### src/rtl/seq_restoring_divider_if.sv
// Handshake and operand/result bundle for the sequential restoring divider.
// The master drives requests and operands; the slave returns status and results.
interface seq_restoring_divider_if #(
    parameter int WIDTH = 8
);
    logic             start;
    logic [WIDTH-1:0] dividend;
    logic [WIDTH-1:0] divisor;
    logic             busy;
    logic             done;
    logic [WIDTH-1:0] quotient;
    logic [WIDTH-1:0] remainder;
    logic             div_by_zero;

    modport master (
        output start, dividend, divisor,
        input  busy, done, quotient, remainder, div_by_zero
    );

    modport slave (
        input  start, dividend, divisor,
        output busy, done, quotient, remainder, div_by_zero
    );
endinterface

### src/rtl/seq_restoring_divider.sv
// Unsigned restoring divider: one quotient bit per clock, WIDTH cycles per division.
// A zero divisor never enters RUN and reports all-ones / dividend one cycle later.
module seq_restoring_divider #(
    parameter int WIDTH = 8
) (
    input  logic                   clk,
    input  logic                   rst_n,
    seq_restoring_divider_if.slave bus
);
    localparam int CW = $clog2(WIDTH + 1);

    localparam logic [0:0] IDLE = 1'b0;
    localparam logic [0:0] RUN  = 1'b1;

    logic [0:0]       state;
    logic [CW-1:0]    cnt;
    logic [WIDTH-1:0] rem_r;
    logic [WIDTH-1:0] quo_r;
    logic [WIDTH-1:0] dvsr;
    logic             dz_pending;
    logic             done_r;
    logic             dz_r;
    logic [WIDTH-1:0] quotient_r;
    logic [WIDTH-1:0] remainder_r;

    logic [WIDTH:0]   shifted;
    logic [WIDTH:0]   trial;
    logic [WIDTH-1:0] next_rem;
    logic [WIDTH-1:0] next_quo;

    // The extra trial bit acts as the borrow, so divisors with MSB set cannot overflow.
    always_comb begin
        shifted  = {rem_r, quo_r[WIDTH-1]};
        trial    = shifted - {1'b0, dvsr};
        next_rem = trial[WIDTH] ? shifted[WIDTH-1:0] : trial[WIDTH-1:0];
        next_quo = {quo_r[WIDTH-2:0], ~trial[WIDTH]};
    end

    always_ff @(posedge clk) begin
        if (!rst_n) begin
            state       <= IDLE;
            cnt         <= '0;
            rem_r       <= '0;
            quo_r       <= '0;
            dvsr        <= '0;
            dz_pending  <= 1'b0;
            done_r      <= 1'b0;
            dz_r        <= 1'b0;
            quotient_r  <= '0;
            remainder_r <= '0;
        end else begin
            done_r <= 1'b0;
            case (state)
                IDLE: begin
                    // quo_r holds the dividend while a divide-by-zero result is pending.
                    if (dz_pending) begin
                        dz_pending  <= 1'b0;
                        quotient_r  <= '1;
                        remainder_r <= quo_r;
                        dz_r        <= 1'b1;
                        done_r      <= 1'b1;
                    end else if (bus.start) begin
                        dz_r  <= 1'b0;
                        quo_r <= bus.dividend;
                        rem_r <= '0;
                        dvsr  <= bus.divisor;
                        if (bus.divisor == '0) begin
                            dz_pending <= 1'b1;
                        end else begin
                            cnt   <= CW'(WIDTH);
                            state <= RUN;
                        end
                    end
                end
                RUN: begin
                    rem_r <= next_rem;
                    quo_r <= next_quo;
                    cnt   <= cnt - CW'(1);
                    if (cnt == CW'(1)) begin
                        quotient_r  <= next_quo;
                        remainder_r <= next_rem;
                        done_r      <= 1'b1;
                        state       <= IDLE;
                    end
                end
                default: state <= IDLE;
            endcase
        end
    end

    assign bus.busy        = (state == RUN) || dz_pending;
    assign bus.done        = done_r;
    assign bus.div_by_zero = dz_r;
    assign bus.quotient    = quotient_r;
    assign bus.remainder   = remainder_r;
endmodule

### src/flat_wrapper.sv
// flat-port wrapper written by rule: the top's interface ports become plain ports
module seq_restoring_divider_flat 
#(
    parameter int WIDTH = 8
)
  (clk, rst_n, bus_start, bus_dividend, bus_divisor, bus_busy, bus_done, bus_quotient, bus_remainder, bus_div_by_zero);
  seq_restoring_divider_if #(.WIDTH(WIDTH)) bus_i ();
  input  logic clk;
  input  logic rst_n;
  input wire logic [$bits(bus_i.start)-1:0] bus_start;
  input wire logic [$bits(bus_i.dividend)-1:0] bus_dividend;
  input wire logic [$bits(bus_i.divisor)-1:0] bus_divisor;
  output wire logic [$bits(bus_i.busy)-1:0] bus_busy;
  output wire logic [$bits(bus_i.done)-1:0] bus_done;
  output wire logic [$bits(bus_i.quotient)-1:0] bus_quotient;
  output wire logic [$bits(bus_i.remainder)-1:0] bus_remainder;
  output wire logic [$bits(bus_i.div_by_zero)-1:0] bus_div_by_zero;
  assign bus_i.start = bus_start;
  assign bus_i.dividend = bus_dividend;
  assign bus_i.divisor = bus_divisor;
  assign bus_busy = bus_i.busy;
  assign bus_done = bus_i.done;
  assign bus_quotient = bus_i.quotient;
  assign bus_remainder = bus_i.remainder;
  assign bus_div_by_zero = bus_i.div_by_zero;
  seq_restoring_divider #(.WIDTH(WIDTH)) u_core (.clk(clk), .rst_n(rst_n), .bus(bus_i));
endmodule
### config.mk
export PLATFORM = ihp-sg13g2
export DESIGN_NAME = seq_restoring_divider_flat
export DESIGN_NICKNAME = d
export VERILOG_FILES = /design/src/rtl/seq_restoring_divider_if.sv /design/src/rtl/seq_restoring_divider.sv /design/src/flat_wrapper.sv
export SDC_FILE = /design/constraint.sdc
export NUM_CORES = 1
export LEC_CHECK = 0
export BUFFER_PORTS_ARGS = -buffer_cell sg13g2_buf_1
export CORE_MARGIN = 22
export CORE_UTILIZATION = 64
export CTS_BUF_LIST = sg13g2_buf_8
export CTS_CLUSTER_DIAMETER = 150
export CTS_CLUSTER_SIZE = 6
export DETAILED_ROUTE_END_ITERATION = 8
export PLACE_DENSITY_LB_ADDON = 0.3
export SKIP_CTS_REPAIR_TIMING = 1
export SYNTH_ARGS = -nofsm -noshare
export SYNTH_HDL_FRONTEND = slang
export SYNTH_SLANG_ARGS = --single-unit
### constraint.sdc
create_clock -name clk -period 2.3 [get_ports clk]
set_input_delay 0.115 -clock clk [delete_from_list [all_inputs] [get_ports clk]]
set_output_delay 0.115 -clock clk [all_outputs]
set_load 0.005 [all_outputs]
# ---- Word-level counts from Yosys, hierarchy flattened
# Index checks and enable logic that the tools add are counted.
dict set report op_classes {
  reduce_logical 8
  eq_ne 6
  n_addsub 2
  muxes 30
  bitwise_logic 3
}
# op count
set ops {}
lappend ops {{$mux W8} 9}
lappend ops {{$pmux W8 S2} 4}
lappend ops {{$mux W4} 3}
lappend ops {{$mux W1} 11}
lappend ops {{$sub A9 B8 Y9} 1}
lappend ops {{$logic_not A8 Y1} 1}
lappend ops {{$ne A2 B2 Y1 const B} 4}
lappend ops {{$pmux W4 S2} 1}
lappend ops {{$reduce_and A2 Y1} 3}
lappend ops {{$reduce_and A3 Y1} 2}
lappend ops {{$eq A4 B1 Y1 const B} 1}
lappend ops {{$pmux W1 S2} 2}
lappend ops {{$sub A4 B1 Y4 const B} 1}
lappend ops {{$not A1 Y1} 3}
lappend ops {{$ne A2 B1 Y1 const B} 1}
lappend ops {{$reduce_bool A2 Y1} 1}
lappend ops {{$logic_or A1 B1 Y1} 1}
dict set report word_totals {
  inputBits 19
  register_bits 48
}

# ---- Longest topological paths before layout
dict set report logic_depth {
  ltp_word 5
  mapped_depth 9
  depth_no_buf 8
}

# ---- Worst setup path after synthesis
# OpenSTA, ideal clock, no wires.
dict set report synth_path {
  path_kind {register -> register}
  start {register u_core.dvsr[0]}
  end {register u_core.remainder_r[5] (netlist: u_core.bus.remainder[5])}
  setup_ns 0.119
  path_slack_ns 0.835
  period_less_slack_ns 1.465
  n_path_buf 1
  arrival_time_ns 1.346
  t_required_ns 2.181
  stages_incl_launch_ff 10
  cell_sequence {dfrbpq_1 > nor2b_2 > a21oi_2 > a221oi_1 > o21ai_1 > or4_1 > buf_4 > a21oi_1 > mux2_1 > a21o_1}
}
dict set report synth_via {
  elab_chain_cells 4
}
# element line_no
set synth_lines {}
lappend synth_lines {{start, declared} seq_restoring_divider.sv:19} ;# logic [WIDTH-1:0] dvsr;
lappend synth_lines {{start signal, assigned} seq_restoring_divider.sv:66} ;# dvsr <= bus.divisor;
lappend synth_lines {{$sub A9 B8 Y9} seq_restoring_divider.sv:34} ;# trial = shifted - {1'b0, dvsr};
lappend synth_lines {{$mux W8} seq_restoring_divider.sv:35} ;# next_rem = trial[WIDTH] ? shifted[WIDTH-1:0] : trial[WIDTH-1:0];
lappend synth_lines {{$mux W8} seq_restoring_divider.sv:79} ;# if (cnt == CW'(1)) begin
lappend synth_lines {{$pmux W8 S2} seq_restoring_divider.sv:53} ;# case (state)
lappend synth_lines {{end signal, assigned} seq_restoring_divider.sv:59} ;# remainder_r <= quo_r;
lappend synth_lines {{end signal, assigned} seq_restoring_divider.sv:81} ;# remainder_r <= next_rem;
lappend synth_lines {{end, declared} seq_restoring_divider.sv:24} ;# logic [WIDTH-1:0] remainder_r;
# Every way passes these cells. The select of a mux whose other input is x is not followed.
# A chain may end at the register's enable or synchronous reset.

# ---- Worst setup path in the final report
dict set report layout_path {
  start {register u_core.dvsr[0]}
  end {register u_core.remainder_r[3] (netlist: u_core.bus.remainder[3])}
}
# Same word-level chain as after synthesis.

==> results.md <==
| Result | Value |
|:---|:---|
| Placeable Area | 0.00764 mm² |
| Number of global-route vias before repair | 2459 |
| Remaining antenna violation count after routing | 0 |
| Pin count of the biggest net entering global routing | 9 |
| HPWL after detailed placement | 7330 µm |
| Highest clock rate | 0.570 GHz |
| Final design area excluding fillers | 0.00579 mm² |
| Capturing element of the worst setup path | u_core.bus.remainder[3] |
| Global-route wire length before repair | 15000 µm |
| Worst flop-to-flop path startpoint | u_core.dvsr[0] |
| Initial antenna violation count | 0 |
| Critical-path cell list | nor2b_2 -> a21oi_2 -> a221oi_1 -> o21ai_1 -> a22oi_1 -> a21oi_1 -> xnor2_1 -> a221oi_1 |
| Largest area contributor in the synthesized netlist | dfrbpq_1 |
| Number of search-and-repair iterations in the first detailed-routing pass | 4 |
| Pins Over Slew Limit | 0 |
| Internal power component | 1.58 mW |
| Highest routing layer actually used | Metal5 |
| Main combinational cell family by area after synthesis | simple AND/OR/NAND/NOR gates |
| IO Port Bufs | 37 |
| Setup_tns | 0 ns |
| Total clock buffers created by CTS | 9 |
| Final-layout fill cell count | 344 |
| Worst EP required | 2.33 ns |
| Final worst slack | 0.546 ns |
| Crit path DAT | 1.79 ns |
| Total I/O pin count | 38 |
| Clock transition time at the flip-flop clock pins of the worst setup and hold paths | 0.03 ns |
| Net count of the finished layout | 446 |
| CTS sink count | 48 |
| Fraction of synthesized cell area taken by the top area cell type | 47.4% |
| Setup repair after global routing missed its margin | false |
| Worst setup path startpoint | u_core.dvsr[0] |
| Clock latency of the later-clocked register in the worst-skew pair | 0.17 ns |
| Multiplexer fraction of the synthesized cell area | 3.29% |
| Internal reg-to-reg setup slack | 0.55 ns |
| Vias | 2516 |
| FF-to-FF End | u_core.bus.remainder[3] |
| Total routed wirelength | 9080 µm |
| Fin Clk Skew | 0.00280 ns |
| Horiz. Die Dim | 132 µm |
| Seq. cell area | 0.00235 mm² |
| Fraction of the yosys area taken by sequential cells | 47.4% |
| DR WL/cell | 21.4 µm |
| Sequential Power Share | 62.7% |
| Synth Warn # | 1 |
| Min-delay worst type | in2reg |
| Power density cells | 338 mW/mm² |
| Combinational share of power | 12.8% |
| Post-synthesis compound-gate area fraction | 19.0% |
| Row cnt | 23 |
| Final period util | 76.3% |
| Peak supply drop | 0.00561 V |
| Static power due to leakage | 142 nW |
| Master cell of the clock root buffer | buf_8 |
| H-tree levels | 3 |
| Non-filler cells, final | 425 |
| Final standard cell utilization of the core | 75.8% |
| Share of post-route cells with drive strength above 1 | 2.59% |
| Total of flip-flops plus latches after synthesis | 48 |
| Number of setup violations in the final report | 0 |
| Placed instance area | 0.00558 mm² |
| Layout-stage area growth over the synthesis result | 16.7% |
| Ranking of synthesized cells by area | dfrbpq_1 (47%), a21oi_1 (7.5%), nand2_1 (6.7%), o21ai_1 (5.3%), a221oi_1 (3.5%) |
| Initial Util | 65.0% |
| Total placed cells including tap cells | 416 |
| WS Path Type | reg2reg |
| Metal3 wirelength from detailed routing | 3900 µm |
| Number of cells produced by synthesis | 329 |
| Maximum net fanout on the critical path | 8 |
| Inserted Diodes | 0 |
| Slowest cell delay on critical path | 0.32 ns |
| Global placement routability congestion | 0.501 |
| Number of DRC violations after detailed routing | 0 |
| DRT iter0 DRCs | 159 |
| Die height | 132 µm |
| Reg2reg path depth | 8 |
| Switching power | 0.373 mW |
| Simple-gate share of the synthesized area | 21.7% |
| Worst-case setup slack after placement | 0.574 ns |
| Launching element type of the critical path | register |
| Routed wire length on Metal4 | 446 µm |
| Overflow left after global routing | 0 |
| Switching Share | 19.1% |
| Status | finished clean |
| Worst slew slack as a fraction of its limit | 78.5% |
| Number of tap cells inserted | 0 |
| Cell type of the slowest stage on the worst timing path | a22oi_1 |
| Transition time at the pin with the least slew margin | 0.538 ns |
| Most frequent cell on the critical path | a221oi_1 |
| Min Clock Period, post-route | 1.75 ns |
| Number of max-capacitance violations reported | 0 |
| CTS max path bufs | 2 |
| Detail-routed via count per cell | 5.92 |
| Kind of end point of the critical path | register |
| Number of hold-slack violations in the final timing report | 0 |
| Clock Power Share | 24.5% |
| Clock tree from TritonCTS | done |
| Wl on Metal2 | 4740 µm |
| Area share of xor/xnor cells in the synthesized design | 3.51% |
| Number of max-fanout violations in the final report | 0 |
| Area of the die | 0.0174 mm² |
| Total routing resource utilization after global routing | 7.45% |
| Area occupied by multi-input gates | 0.00236 mm² |
| Mean area per synthesized cell | 15.1 µm² |
| Cell area after synthesis | 0.00496 mm² |
| Distinct cell type count after synthesis | 29 |
-- layout by cell type (no fill, tap or decap), drive strengths merged, types with 3 or more instances in the layout --
master / netlist / routed
xor2: 4 / 4
buf: 16 / 65
a21o: 6 / 6
o21ai: 29 / 29
nand2: 46 / 46
nand3: 12 / 12
a221oi: 12 / 12
nor2b: 8 / 8
and2: 6 / 6
tiehi: 1 / 48
nand4: 3 / 3
inv: 21 / 21
xnor2: 8 / 8
nand2b: 14 / 14
nor2: 24 / 24
mux2: 9 / 9
dfrbpq: 48 / 48
a21oi: 42 / 42
a22oi: 4 / 4
nor3: 7 / 7
-- kinds of logic (layout without fill, tap and decap cells) --
| group | count (synthesis) | after routing |
|---|---|---|
| other | 1 | 48 |
| XOR/XNOR | 12 | 12 |
| buffers and inverters | 37 | 86 |
| AO/OA/AOI/OAI | 93 | 93 |
| multiplexers | 9 | 9 |
| AND/OR/NAND/NOR | 129 | 129 |
| flip-flops | 48 | 48 |
-- power groups by stage --
stage          sequential [mW]  clock (mW)  combinational, mW
6_report                  1.23       0.480              0.250
5_1_grt                   1.23       0.516              0.279
4_1_cts                   1.23       0.491              0.247
3_5_place_dp              1.24           0              0.245
3_3_place_gp              1.24           0              0.240
2_1_floorplan             1.23           0              0.187
-- sequential cells by signal, indices dropped and copies added, names as in the netlist, 4 cells and up --
name / flops
u_core.quo_r: 8
u_core.bus.quotient: 8
u_core.dvsr: 8
u_core.rem_r: 8
u_core.bus.remainder: 8
u_core.cnt: 4
-- cell type report --
cell class,count,area share (%)
Multi-Input combinational cell,243,40.7
Inverter,21,1.97
Timing Repair Buffer,56,7.02
Tie cell,48,6.02
Clock buffer,9,3.67
Sequential cell,48,40.6
-- critical path: cells and delay by family (launching register included) --
| family | cells | cell delay [ns] |
|---|---|---|
| DFF | 1 | 0.19 |
| AOI/OAI and AO/OA | 6 | 1.11 |
| xor gates and xnor gates | 1 | 0.15 |
| and+or+nand+nor | 1 | 0.16 |
-- per-stage QoR --
step                      power [mW]  hold slack, ns
after global placement          1.48           0.275
final                           1.96           0.136
after detailed placement        1.48           0.277
after CTS                       1.97           0.127
after global routing            2.03           0.134
after floorplan                 1.42           0.224
-- worst min path at each step --
stage,start,endpoint,slack [ns],cells after the start
after CTS,bus_divisor[6],u_core.dvsr[6],0.13,3
final,bus_divisor[6],u_core.dvsr[6],0.14,3
after floorplan,bus_divisor[0],u_core.dvsr[0],0.22,2
after global placement,u_core.bus.quotient[7],u_core.bus.quotient[7],0.28,2
after global routing,bus_divisor[5],u_core.dvsr[5],0.13,3
after detailed placement,u_core.bus.quotient[4],u_core.bus.quotient[4],0.28,2
-- routing by layer --
| layer | GRT usage (%) | vias to the layer above |
|---|---|---|
| Metal4 | 0 | 2 |
| Metal3 | 11.0 | 93 |
| Metal2 | 19.9 | 1101 |
| Metal1 | - | 1320 |
| Metal5 | 0 | - |
-- synth_stat cells, drive strengths merged --
library cell  count
dfrbpq           48
nand2            46
a21oi            42
o21ai            29
nor2             24
inv              21
buf              16
nand2b           14
a221oi           12
nand3            12
mux2              9
nor2b             8
xnor2             8
nor3              7
a21o              6
and2              6
a22oi             4
xor2              4
nand4             3
and3              2
nor4              2
or2               2
nand3b            1
or3               1
or4               1
tiehi             1
Power figures use the tool's default switching activity.
